**config.mk**
```make
export PLATFORM = ihp-sg13g2
export DESIGN_NAME = multicycle_ctrl
export DESIGN_NICKNAME = d
export VERILOG_FILES = /design/src/rtl/ctrl_pkg.sv /design/src/rtl/multicycle_ctrl.sv
export SDC_FILE = /design/constraint.sdc
export NUM_CORES = 1
export LEC_CHECK = 0
export ABC_CLOCK_PERIOD_IN_PS = 1000
export BUFFER_PORTS_ARGS = -buffer_cell sg13g2_buf_2
export CAP_MARGIN = 20
export CORE_AREA = 30 30 93 96
export CTS_CLUSTER_SIZE = 7
export DETAILED_ROUTE_END_ITERATION = 10
export DIE_AREA = 0 0 123 126
export HOLD_SLACK_MARGIN = 0.15
export RECOVER_POWER = 100
export SYNTH_ARGS = -nofsm -noshare
export SYNTH_HDL_FRONTEND = slang
export SYNTH_SLANG_ARGS = --single-unit
```
**constraint.sdc**
```tcl
create_clock -name clk -period 1 [get_ports clk]
set_input_delay 0.05 -clock clk [delete_from_list [all_inputs] [get_ports clk]]
set_output_delay 0.05 -clock clk [all_outputs]
set_load 0.01 [all_outputs]
```
**src/rtl/ctrl_pkg.sv**
```systemverilog
// Shared encodings for the 16-bit multicycle processor: opcodes, ALU
// operations, datapath mux selects and the control FSM state type.
package ctrl_pkg;

    // Instruction opcodes, instr[15:12]; 8..15 are undefined.
    localparam logic [3:0] OP_RTYPE = 4'd0;
    localparam logic [3:0] OP_ADDI  = 4'd1;
    localparam logic [3:0] OP_ORI   = 4'd2;
    localparam logic [3:0] OP_LW    = 4'd3;
    localparam logic [3:0] OP_SW    = 4'd4;
    localparam logic [3:0] OP_BEQ   = 4'd5;
    localparam logic [3:0] OP_J     = 4'd6;
    localparam logic [3:0] OP_HALT  = 4'd7;

    // ALU operation encodings.
    localparam logic [2:0] ALU_ADD   = 3'd0;
    localparam logic [2:0] ALU_SUB   = 3'd1;
    localparam logic [2:0] ALU_AND   = 3'd2;
    localparam logic [2:0] ALU_OR    = 3'd3;
    localparam logic [2:0] ALU_SLT   = 3'd4;
    localparam logic [2:0] ALU_PASSB = 3'd5;

    // ALU B-input select.
    localparam logic [1:0] SRCB_REG    = 2'd0;
    localparam logic [1:0] SRCB_TWO    = 2'd1;
    localparam logic [1:0] SRCB_IMM    = 2'd2;
    localparam logic [1:0] SRCB_IMM_SH = 2'd3;

    // PC source select.
    localparam logic [1:0] PC_SRC_ALU    = 2'd0;
    localparam logic [1:0] PC_SRC_ALUOUT = 2'd1;
    localparam logic [1:0] PC_SRC_JUMP   = 2'd2;

    // Immediate extender mode.
    localparam logic EXT_SIGN = 1'b0;
    localparam logic EXT_ZERO = 1'b1;

    // Control FSM states.
    typedef enum logic [3:0] {
        RST,
        FETCH,
        DECODE,
        R_EX,
        R_WB,
        I_EX,
        I_WB,
        MADDR,
        MRD,
        MWB,
        MWR,
        BR,
        JMP,
        HALT
    } state_t;

    // R-type funct to ALU op: 0..5 pass straight through, 6 and 7 fold to ADD.
    function automatic logic [2:0] funct_to_alu(input logic [2:0] f);
        return (f > 3'd5) ? ALU_ADD : f;
    endfunction

endpackage

```
**src/rtl/multicycle_ctrl.sv**
```systemverilog
// Multicycle control FSM: sequences fetch/decode/execute/memory/writeback
// over the shared datapath and drives every mux select and enable.
module multicycle_ctrl
    import ctrl_pkg::*;
#(
    parameter int unsigned OPW = 4,
    parameter int unsigned FW  = 3
) (
    input  logic        clk,
    input  logic        rst_n,
    input  logic [15:0] instr,
    input  logic        alu_zero,
    input  logic        mem_ready,
    output logic        pc_write,
    output logic [1:0]  pc_src,
    output logic        iord,
    output logic        mem_read,
    output logic        mem_write,
    output logic        ir_write,
    output logic        reg_write,
    output logic        mem_to_reg,
    output logic        alu_src_a,
    output logic [1:0]  alu_src_b,
    output logic [2:0]  alu_op,
    output logic        ext_sel,
    output logic        illegal,
    output logic        halted
);

    state_t           state;
    logic [OPW-1:0]   op;
    logic [FW-1:0]    funct;
    logic             unused_ir_bits;

    assign op    = instr[15 -: OPW];
    assign funct = instr[FW-1:0];

    // Register-specifier and immediate fields belong to the datapath.
    assign unused_ir_bits = ^instr[15-OPW:FW];

    // State register and next-state sequencing.
    always_ff @(posedge clk or negedge rst_n) begin
        if (!rst_n) begin
            state <= RST;
        end else begin
            case (state)
                RST:    state <= FETCH;
                FETCH:  if (mem_ready) state <= DECODE;
                DECODE: begin
                    case (op)
                        OPW'(OP_RTYPE): state <= R_EX;
                        OPW'(OP_ADDI),
                        OPW'(OP_ORI):   state <= I_EX;
                        OPW'(OP_LW),
                        OPW'(OP_SW):    state <= MADDR;
                        OPW'(OP_BEQ):   state <= BR;
                        OPW'(OP_J):     state <= JMP;
                        OPW'(OP_HALT):  state <= HALT;
                        default:        state <= FETCH;
                    endcase
                end
                R_EX:   state <= R_WB;
                R_WB:   state <= FETCH;
                I_EX:   state <= I_WB;
                I_WB:   state <= FETCH;
                // Only LW and SW reach MADDR; the IR still holds the opcode.
                MADDR:  state <= (op == OPW'(OP_SW)) ? MWR : MRD;
                MRD:    if (mem_ready) state <= MWB;
                MWB:    state <= FETCH;
                MWR:    if (mem_ready) state <= FETCH;
                BR:     state <= FETCH;
                JMP:    state <= FETCH;
                HALT:   state <= HALT;
                default: state <= RST;
            endcase
        end
    end

    // Output decode from the current state. Every mem_ready/alu_zero/instr
    // term is qualified by a state, so RST and HALT stay strobe-free.
    always_comb begin
        pc_write   = 1'b0;
        pc_src     = PC_SRC_ALU;
        iord       = 1'b0;
        mem_read   = 1'b0;
        mem_write  = 1'b0;
        ir_write   = 1'b0;
        reg_write  = 1'b0;
        mem_to_reg = 1'b0;
        alu_src_a  = 1'b0;
        alu_src_b  = SRCB_REG;
        alu_op     = ALU_ADD;
        ext_sel    = EXT_SIGN;
        illegal    = 1'b0;
        halted     = 1'b0;
        case (state)
            FETCH: begin
                mem_read  = 1'b1;
                alu_src_b = SRCB_TWO;
                ir_write  = mem_ready;
                pc_write  = mem_ready;
            end
            DECODE: begin
                alu_src_b = SRCB_IMM_SH;
                illegal   = op[OPW-1];
            end
            R_EX: begin
                alu_src_a = 1'b1;
                alu_op    = funct_to_alu(3'(funct));
            end
            R_WB, I_WB: begin
                reg_write = 1'b1;
            end
            I_EX: begin
                alu_src_a = 1'b1;
                alu_src_b = SRCB_IMM;
                if (op == OPW'(OP_ORI)) begin
                    alu_op  = ALU_OR;
                    ext_sel = EXT_ZERO;
                end
            end
            MADDR: begin
                alu_src_a = 1'b1;
                alu_src_b = SRCB_IMM;
            end
            MRD: begin
                mem_read = 1'b1;
                iord     = 1'b1;
            end
            MWB: begin
                reg_write  = 1'b1;
                mem_to_reg = 1'b1;
            end
            MWR: begin
                mem_write = 1'b1;
                iord      = 1'b1;
            end
            BR: begin
                alu_src_a = 1'b1;
                alu_op    = ALU_SUB;
                pc_src    = PC_SRC_ALUOUT;
                pc_write  = alu_zero;
            end
            JMP: begin
                pc_write = 1'b1;
                pc_src   = PC_SRC_JUMP;
            end
            HALT: begin
                halted = 1'b1;
            end
            default: ;
        endcase
    end

endmodule
```
Word-level counts from Yosys, hierarchy flattened

Memories as Yosys holds them, arrays and structs flattened.
Index checks and enable logic that the tools add are counted.

$lt $le $gt $ge: 1
Equality and inequality tests: 18
Multiplexer cells: 23
Reduce and logical (&&, ||, !) cells: 8

Operators with widths:

| cell                                                  | count |
|---|---|
| one-hot mux 4 bit (9 select lines)                    | 1 |
| == test 4 bit (second input constant)                 | 6 |
| == test 4 x 3 -> 1 bit (second input constant)        | 5 |
| two-way mux 4 bit                                     | 4 |
| == test 4 x 2 -> 1 bit (second input constant)        | 3 |
| two-way mux 1 bit                                     | 11 |
| one-hot mux 3 bit (3 select lines)                    | 1 |
| inequality test 2 bit (second input constant)         | 3 |
| one-hot mux 2 bit (3 select lines)                    | 1 |
| OR reduction 2 bit                                    | 3 |
| OR reduction 6 bit                                    | 1 |
| == test 4 x 1 -> 1 bit (second input constant)        | 1 |
| zero test 4 bit                                       | 1 |
| two-way mux 2 bit                                     | 2 |
| one-hot mux 2 bit (2 select lines)                    | 1 |
| OR reduction 4 bit                                    | 1 |
| greater-than comparator 3 bit (second input constant) | 1 |
| two-way mux 3 bit                                     | 1 |
| one-hot mux 1 bit (3 select lines)                    | 1 |
| AND reduction 3 bit                                   | 1 |
| OR reduction 3 bit                                    | 1 |

Register bits after elaboration: 4
Bits in read-only memories: 32
Input bits: 20
Output and inout port bits: 18
Memories: 1

Memories:

| memory          | depth | width | read ports | clocked after Yosys merged registers in | write ports | RTL line              | text |
|---|---|---|---|---|---|---|---|
| (no name shown) | 8     | 4     | 1          | 0                                       | 0           | multicycle_ctrl.sv:50 | `case (op)` |

Logic depth before layout (Yosys ltp)

Gate-level depths: netlist of the first run.

Depth in word-level cells: 3
Gate-level depth with buffers: 5
Gate-level depth less buffers: 4

Least setup slack after synthesis of the first run

OpenSTA, ideal clock, no wires.

Path kind: reg-to-reg
Start point: reg state[3]
End point: reg state[1]
Data arrival time: 644 ps
Required time: 872 ps
Setup slack: 229 ps
Cell stages (with the launch flop): 6
Path buffers: 1
Period minus slack after synthesis: 771 ps
Cells stage by stage: dfrbpq_1 -> buf_16 -> or2_2 -> nor3_2 -> a22oi_1 -> a22oi_1

Word-level cells in the longest chain between the ends: 3

Ends and longest elaborated chain:

| element                                                                      | RTL line              | text |
|---|---|---|
| start: declaration                                                           | multicycle_ctrl.sv:30 | `state_t state;` |
| start signal: assignment                                                     | multicycle_ctrl.sv:67 | `MADDR: state <= (op == OPW'(OP_SW)) ? MWR : MRD;` |
| == test 4 bit (tied with other cells)                                        | multicycle_ctrl.sv:46 | `case (state)` |
| OR reduction 6 bit (no source line) or inequality test 2 bit (tied branches) | -                     |  |
| one-hot mux 4 bit (9 select lines) or AND reduction 3 bit (tied branches)    | -                     |  |

Several ways; a longest one is shown, not always the timed one.
A chain may end at the register's enable or synchronous reset.

Worst setup path in the final report of the first run

Start point: reg state[2]
End point: out alu_op[1]

Word-level cells in the longest chain between the ends: 2

Ends and longest elaborated chain:

| element                               | RTL line              | text |
|---|---|---|
| == test 4 bit (tied with other cells) | multicycle_ctrl.sv:96 | `case (state)` |
| one-hot mux 3 bit (3 select lines) *  | multicycle_ctrl.sv:96 |  |
| end: declaration                      | multicycle_ctrl.sv:24 | `output logic [2:0] alu_op,` |

Every way passes the cells marked *; elsewhere a longest branch is shown, timed or not.

==> results of run 1 <==
[power by group]
part | total (W) | internal [W] | switching [W]
Combinational | 0.000982 | 0.000450 | 0.000532
Sequential | 0.000424 | 0.000335 | 0.0000892
Clock | 0.0000952 | 0.0000584 | 0.0000367
[worst paths after layout]
path,endpoint,cells past startpoint,slack (ps),start
hold / removal,state[1],4,190,instr[15]
setup / recovery,alu_op[1],4,70,state[2]
min in group asynchronous,state[3],2,510,rst_n
max in group asynchronous,state[2],2,460,rst_n
hold reg to reg,state[2],2,400,state[0]
setup reg to reg,state[3],5,140,state[1]
[through the flow]
stage	utilization	instances	cell area (sq um)	hold WS [ps]	setup WS, ps
after floorplan	-	85	1060	139	229
after global routing	0.344	128	1380	195	-10.6
final	0.344	128	1380	195	68.1
after global placement	0.311	117	1250	247	123
after CTS	0.327	122	1310	187	2.90
after detailed placement	0.311	117	1250	251	115
[synthesized netlist by cell type (all sizes together)]
cell type   n
xnor2       1
buf         3
a22oi       4
a21o        1
inv         9
nand2b      4
and3        1
nand4       1
nor2b       6
nand2      10
nor3        8
xor2        1
dfrbpq      4
nor2       10
nand3       1
a21oi       5
or4         1
nor4        1
or2         4
o21ai       9
and2        1
[layout make-up]
cell class | instances | share of cell area
Multi-Input combinational cell | 69 | 0.510
Timing Repair Buffer | 43 | 0.277
Sequential cell | 4 | 0.147
Inverter | 9 | 0.0460
Clock buffer | 3 | 0.0197
[cells by family (layout without fill, tap and decap cells)]
| family | count (synthesis) | count (layout) | share of synthesized area |
|---|---|---|---|
| AOI/OAI and AO/OA | 19 | 19 | 0.173 |
| DFF | 4 | 4 | 0.186 |
| and+or+nand+nor | 48 | 48 | 0.445 |
| buffers and inverters | 12 | 55 | 0.168 |
| xor gates and xnor gates | 2 | 2 | 0.0275 |
[critical path: stages (launching register included)]
cell	delay, ps
dfrbpq_2	230
or2_2	190
or2_1	130
o21ai_1	100
buf_2	100
[timing repair]
action,4_1_cts,5_1_grt
pin swaps,0,2
setup buffers,0,6
hold buffers,2,0
endpoints found under the setup margin,6,10
endpoints found under the hold margin,5,0
gates resized for setup,3,7
[per-layer routing]
metal   global-route usage  share of wire  up-vias
Metal1                   -              -      374
Metal2              0.0747           0.60      321
Metal3              0.0347           0.38       14
Metal4                   0          0.028        0
Metal5                   0              0        -
==> impl_results.md, run 1 <==
- Die area: 15500 sq um
- Vias in the first global route: 650
- Worst slew margin: 0.945
- Placeable Area: 4010 sq um
- Max-slew violations: 0
- Slew @ Worst Pin: 138 ps
- Netlist cell types: 29
- Area Growth Syn to Fin: 30.8%
- Highest-count cells in the layout ignoring fill and taps: buf_2 (32), buf_1 (12), nand2_1 (9), o21ai_1 (9), nor2_1 (8)
- Fillers: 284
- Die width: 123 um
- Min-delay worst type: input port to flop
- Ports: 38
- Status: finished, final reports clean
- Top cell type by total area after synthesis: dfrbpq_1
- Yosys top cell area share: 0.186
- DR iter-0 viols: 49
- Seq/Total Area, Yosys: 0.186
- Top reg by flops: state
- CP Launch Type: flop
- Clock skew: 0.292 ps
- Placer Congestion: 0.523
- Max cap viols: 0
- Post-route clock period utilization: 0.932
- Drt via density: 5.54
- Layout cell share with drive strength beyond 1: 0.414
- Setup tns final: 0 ps
- Critical Path RT: 950 ps
- Gate Count Post-Synth: 85
- Worst VDD drop: 0.00868 V
- Tmin final: 932 ps
- Reg clk slew, reported paths: 30 ps
- Crit Path Max Fanout: 5
- Metal2 WL: 1.84 mm
- NumNets Final: 150
- P per Cell Area: 1090 nW/um^2
- Worst path arrival time: 880 ps
- H-tree Lvls: 1
- Worst setup EP type: output port
- Inserted Diodes: 0
- Max frequency: 1070 MHz
- Sequential cell area: 203 sq um
- CTS root buf: buf_2
- Final ANT Viol Nets: 0
- Synth area leaders: dfrbpq_1 (19%), buf_16 (8.6%), o21ai_1 (7.7%)
- Initial antenna violation count: 0
- DR WL/cell: 24.1 um
- CTS Buffer Depth: 2
- Synth Warn #: 1
- DRT Wirelength: 3.08 mm
- #FFs+latches synth: 4
- Critical path class: flop to output port
- Clock Sinks: 4
- Metal3 Wirelength: 1.16 mm
- Mapped cell area: 1060 sq um
- Syn_nets: 105
- DR pass1 iterations: 4
- Tot Pwr: 0.00150 W
- Mapped Avg Cell Area: 12.4 sq um
- Global route overflow: 0
- Fin. Hold Viols: 0
- DIE HEIGHT: 126 um
- First-pass GRT wire length: 4.43 mm
- Port Buffer Count: 28
- Post-detail-place hpwl: 2.58 mm
- Largest net degree at the start of global routing: 9
- Residual DRC count: 0
- Via Count: 709
- Unrepaired setup endpoints after global routing: yes
- Max reg flops: 4
- Most common cell after layout, fill and taps aside: buf_2
- Clock Latency Late Sink: 130 ps
- Starting density of the core: 0.263
- P_leak: 170 nW
- Rows: 17
- Multi-input gate area: 704 sq um
- Wire length on Metal4: 87 um
- TAP cells: 0
- TritonCTS Buffers: 3
- Tot GR Track Use: 0.0260
- Final setup fails: 0
- CTS tree: done
- Top flop regs: state (4)
- Max-fanout violation count: 0
(Power assumes the default switching activity.)
==> inputs of run 2 (changes only) <==
--- a/config.mk
+++ b/config.mk
@@ -5,6 +5,7 @@
 export SDC_FILE = /design/constraint.sdc
 export NUM_CORES = 1
 export LEC_CHECK = 0
+export ABC_AREA = 1
 export ABC_CLOCK_PERIOD_IN_PS = 1000
 export BUFFER_PORTS_ARGS = -buffer_cell sg13g2_buf_2
 export CAP_MARGIN = 20
==> run 2 against run 1 <==
Against the previous run: non-clock buffer count shrank 7; count of clock-buffer cells in the layout unchanged; maximum frequency decreased by 0.24%; largest power group unchanged; critical path type unchanged; sequential cell count stayed put; global-route usage about the same; clock power increased by 3.7%; design area shrank 6.4%; first-iteration DRC count is 45% lower; critical path depth increased by 3; via count decreased by 4.9%.
==> impl_results.md, run 2 <==
- Fillers: 291 (was 284)
- Worst VDD drop: 0.00826 V (was 0.00868 V)
- DR pass1 iterations: 4 (unchanged)
- Final instance area: 1290 sq um (was 1380 sq um)
- Commonest cells in the netlist: nand2_1 (23), nor2_1 (15), inv_1 (10) (was nand2_1 (10), nor2_1 (9), o21ai_1 (9))
- Top cell type by total area after synthesis: dfrbpq_1 (unchanged)
- Max cap viols: 0 (unchanged)
- Rows: 17 (unchanged)
- CTS tree: done (unchanged)
- Starting density of the core: 0.230 (was 0.263)
- Grt Metal3 use: 0.0333 (was 0.0347)
- Slew @ Worst Pin: 134 ps (was 138 ps)
- Fin. Hold Viols: 0 (unchanged)
- CP Launch Type: flop (unchanged)
- CTS Buffer Depth: 2 (unchanged)
- Clock Sinks: 4 (unchanged)
- GR Util Metal2: 0.0750 (was 0.0747)
- Tmin final: 934 ps (was 932 ps)
- Seq pwr share: 0.288 (was 0.282)
- Tot Pwr: 0.00148 W (was 0.00150 W)
- Fin util: 0.322 (was 0.344)
- Worst path bufs/invs: 3 (was 1)
- Gr busiest metal: Metal2 (unchanged)
- Critical Path RT: 950 ps (about the same)
- Final ANT Viol Nets: 0 (unchanged)
- Max-fanout violation count: 0 (unchanged)
- First-pass GRT wire length: 4.31 mm (was 4.43 mm)
- Mapped cell area: 922 sq um (was 1060 sq um)
- #FFs+latches synth: 4 (unchanged)
- DR iter-0 viols: 27 (was 49)
- Pre-CTS setup slack: 105 ps (was 115 ps)
- Port Buffer Count: 28 (unchanged)
- Multi-input gate area: 621 sq um (was 704 sq um)
- Largest net degree at the start of global routing: 8 (was 9)
- P_leak: 172 nW (was 170 nW)
- Post-route clock period utilization: 0.934 (was 0.932)
- Final setup fails: 0 (unchanged)
- Min-delay worst type: input port to flop (unchanged)
- Netlist cell types: 21 (was 29)
- Most frequent cell after synthesis: nand2_1 (unchanged)
- Drt via density: 5.18 (was 5.54)
- Global route overflow: 0 (unchanged)
- Post-detail-place hpwl: 2.54 mm (was 2.58 mm)
- Clock power frac: 0.067 (was 0.063)
- Tot GR Track Use: 0.0257 (was 0.0260)
- Sequential cell area: 203 sq um (unchanged)
- Worst-path cell chain: inv_1 > nand2_2 > nor2_2 > nand4_1 > buf_2 > nand3b_1 > buf_2 (was or2_2 > or2_1 > o21ai_1 > buf_2)
- CTS root buf: buf_2 (unchanged)
- Clock skew: 0.648 ps (was 0.292 ps)
- Die width: 123 um (unchanged)
- Top reg by flops: state (unchanged)
- Clock Latency Late Sink: 140 ps (was 130 ps)
- Mapped Avg Cell Area: 10.1 sq um (was 12.4 sq um)
- Status: finished, final reports clean (unchanged)
- Vias in the first global route: 652 (was 650)
- Max reg flops: 4 (unchanged)
- Inserted Diodes: 0 (unchanged)
- P per Cell Area: 1140 nW/um^2 (was 1090 nW/um^2)
- Placed inst area: 1180 sq um (was 1250 sq um)
- Residual DRC count: 0 (unchanged)
- Family with the most delay on the worst path: simple AND/OR/NAND/NOR gates (unchanged)
- Layout cell share with drive strength beyond 1: 0.377 (was 0.414)
- Max-slew violations: 0 (unchanged)
- Crit Path Max Fanout: 4 (was 5)
- Most frequent CP cell: buf_2
- Hold_ws: 224 ps (was 195 ps)
- DIE HEIGHT: 126 um (unchanged)
- NumNets Final: 152 (was 150)
- Syn_nets: 111 (was 105)
- Internal Dissipation: 0.000798 W (was 0.000843 W)
- Max frequency: 1070 MHz (about the same)
- Reg clk slew, reported paths: 30 ps (about the same)
- Seq/Total Area, Yosys: 0.213 (was 0.186)
- Worst slew margin: 0.947 (was 0.945)
- Most common cell after layout, fill and taps aside: buf_2 (unchanged)
- Slowest cell delay on critical path: 190 ps (was 230 ps)
- DRT Wirelength: 3.02 mm (was 3.08 mm)
- Main synth FF type: dfrbpq_1 (unchanged)
- Placer Congestion: 0.524 (was 0.523)
- Total net switching power: 0.000680 W (was 0.000658 W)
- Worst setup EP type: output port (unchanged)
- Metal4 usage: 0 (unchanged)
- Worst path arrival time: 880 ps (about the same)
- Placeable Area: 4010 sq um (unchanged)
- Critical path class: flop to output port (unchanged)
- Top flop regs: state (4) (unchanged)
- Switching share of power: 0.460 (was 0.438)
- Synth area leaders: dfrbpq_1 (21%), nand2_1 (18%), nor2_1 (12%) (was dfrbpq_1 (19%), buf_16 (8.6%), o21ai_1 (7.7%))
- Critical-path top delay cell: dfrbpq_2 (unchanged)
- Synth Warn #: 1 (unchanged)
- Via Count: 674 (was 709)
- Area Growth Syn to Fin: 40.2% (was 30.8%)
- H-tree Lvls: 1 (unchanged)
- Highest-count cells in the layout ignoring fill and taps: buf_2 (24), nand2_1 (21), nor2_1 (14) (was buf_2 (32), buf_1 (12), nand2_1 (9), o21ai_1 (9), nor2_1 (8))
- Setup slack after layout: 65.9 ps (was 68.1 ps)
- Ports: 38 (unchanged)
- Yosys top cell area share: 0.213 (was 0.186)
- TritonCTS Buffers: 3 (unchanged)
- DR WL/cell: 23.2 um (was 24.1 um)
- Die area: 15500 sq um (unchanged)
- TAP cells: 0 (unchanged)
- Gate Count Post-Synth: 91 (was 85)
- Combinational share of power: 0.645 (was 0.654)
- Initial antenna violation count: 0 (unchanged)
==> run 2: changes by cell type after synthesis, moves of 3 or more <==
cell / before / now
nor2_2: 1 / 4
nor3_1: 6 / 2
nand2_1: 10 / 23
a22oi_1: 4 / 1
nand2b_2: 3 / 0
inv_1: 7 / 10
nand3_1: 1 / 5
nor2b_1: 3 / 0
o21ai_1: 9 / 4
nor2_1: 9 / 15
nand2_2: 0 / 6
==> run 2: worst min-delay path: stages <==
cell	delay, ps
buf_2	50
inv_1	40
nand2_2	70
inv_4	40
nand2_1	30
nand2_1	40
==> run 2: cell type report <==
type	instances	area share
Multi-Input combinational cell	71	0.480
Timing Repair Buffer	36	0.251
Sequential cell	4	0.157
Inverter	16	0.0899
Clock buffer	3	0.0211
==> run 2: layer usage <==
layer / wire length [um] / up-vias
Metal2: 1680 / 291
Metal4: 167 / 0
Metal3: 1170 / 16
Metal1: - / 367
Metal5: 0 / -
==> run 2: worst paths after layout <==
kind                                start  cells after the start   endpoint  slack, ps
min in group asynchronous           rst_n                      2   state[2]        520
worst max register to register   state[1]                      8   state[0]        150
worst min-delay path            mem_ready                      6   state[0]        220
max in group asynchronous           rst_n                      2   state[0]        460
worst min register to register   state[3]                      3   state[0]        370
worst max-delay path             state[3]                      7  alu_op[0]         70
==> run 2: cells by family after synthesis <==
logic type / Yosys count / synth area share
flip-flops: 4 / 0.213
buffers and inverters: 16 / 0.126
AO/OA/AOI/OAI: 10 / 0.104
AND/OR/NAND/NOR: 61 / 0.557
==> run 2: power by group through the flow <==
stage	clock network, W	registers [W]	logic, W
floorplan	0	0.000403	0.000548
global route	0.000105	0.000431	0.00106
CTS	0.0000971	0.000422	0.000869
finish	0.0000987	0.000426	0.000953
global placement	0	0.000420	0.000844
detailed placement	0	0.000421	0.000857
==> run 2: through the flow <==
step / instances / setup TNS, ps
final: 130 / 0
after detailed placement: 120 / 0
after CTS: 125 / -52.7
after global routing: 130 / -16.9
after floorplan: 91 / 0
after global placement: 120 / 0
==> run 2: what timing repair did <==
item,4_1_cts,5_1_grt
resized for setup,1,6
endpoints found under the setup margin,4,6
hold buffers,1,0
endpoints found under the hold margin,4,0
pin swaps,0,0
setup buffers,1,5
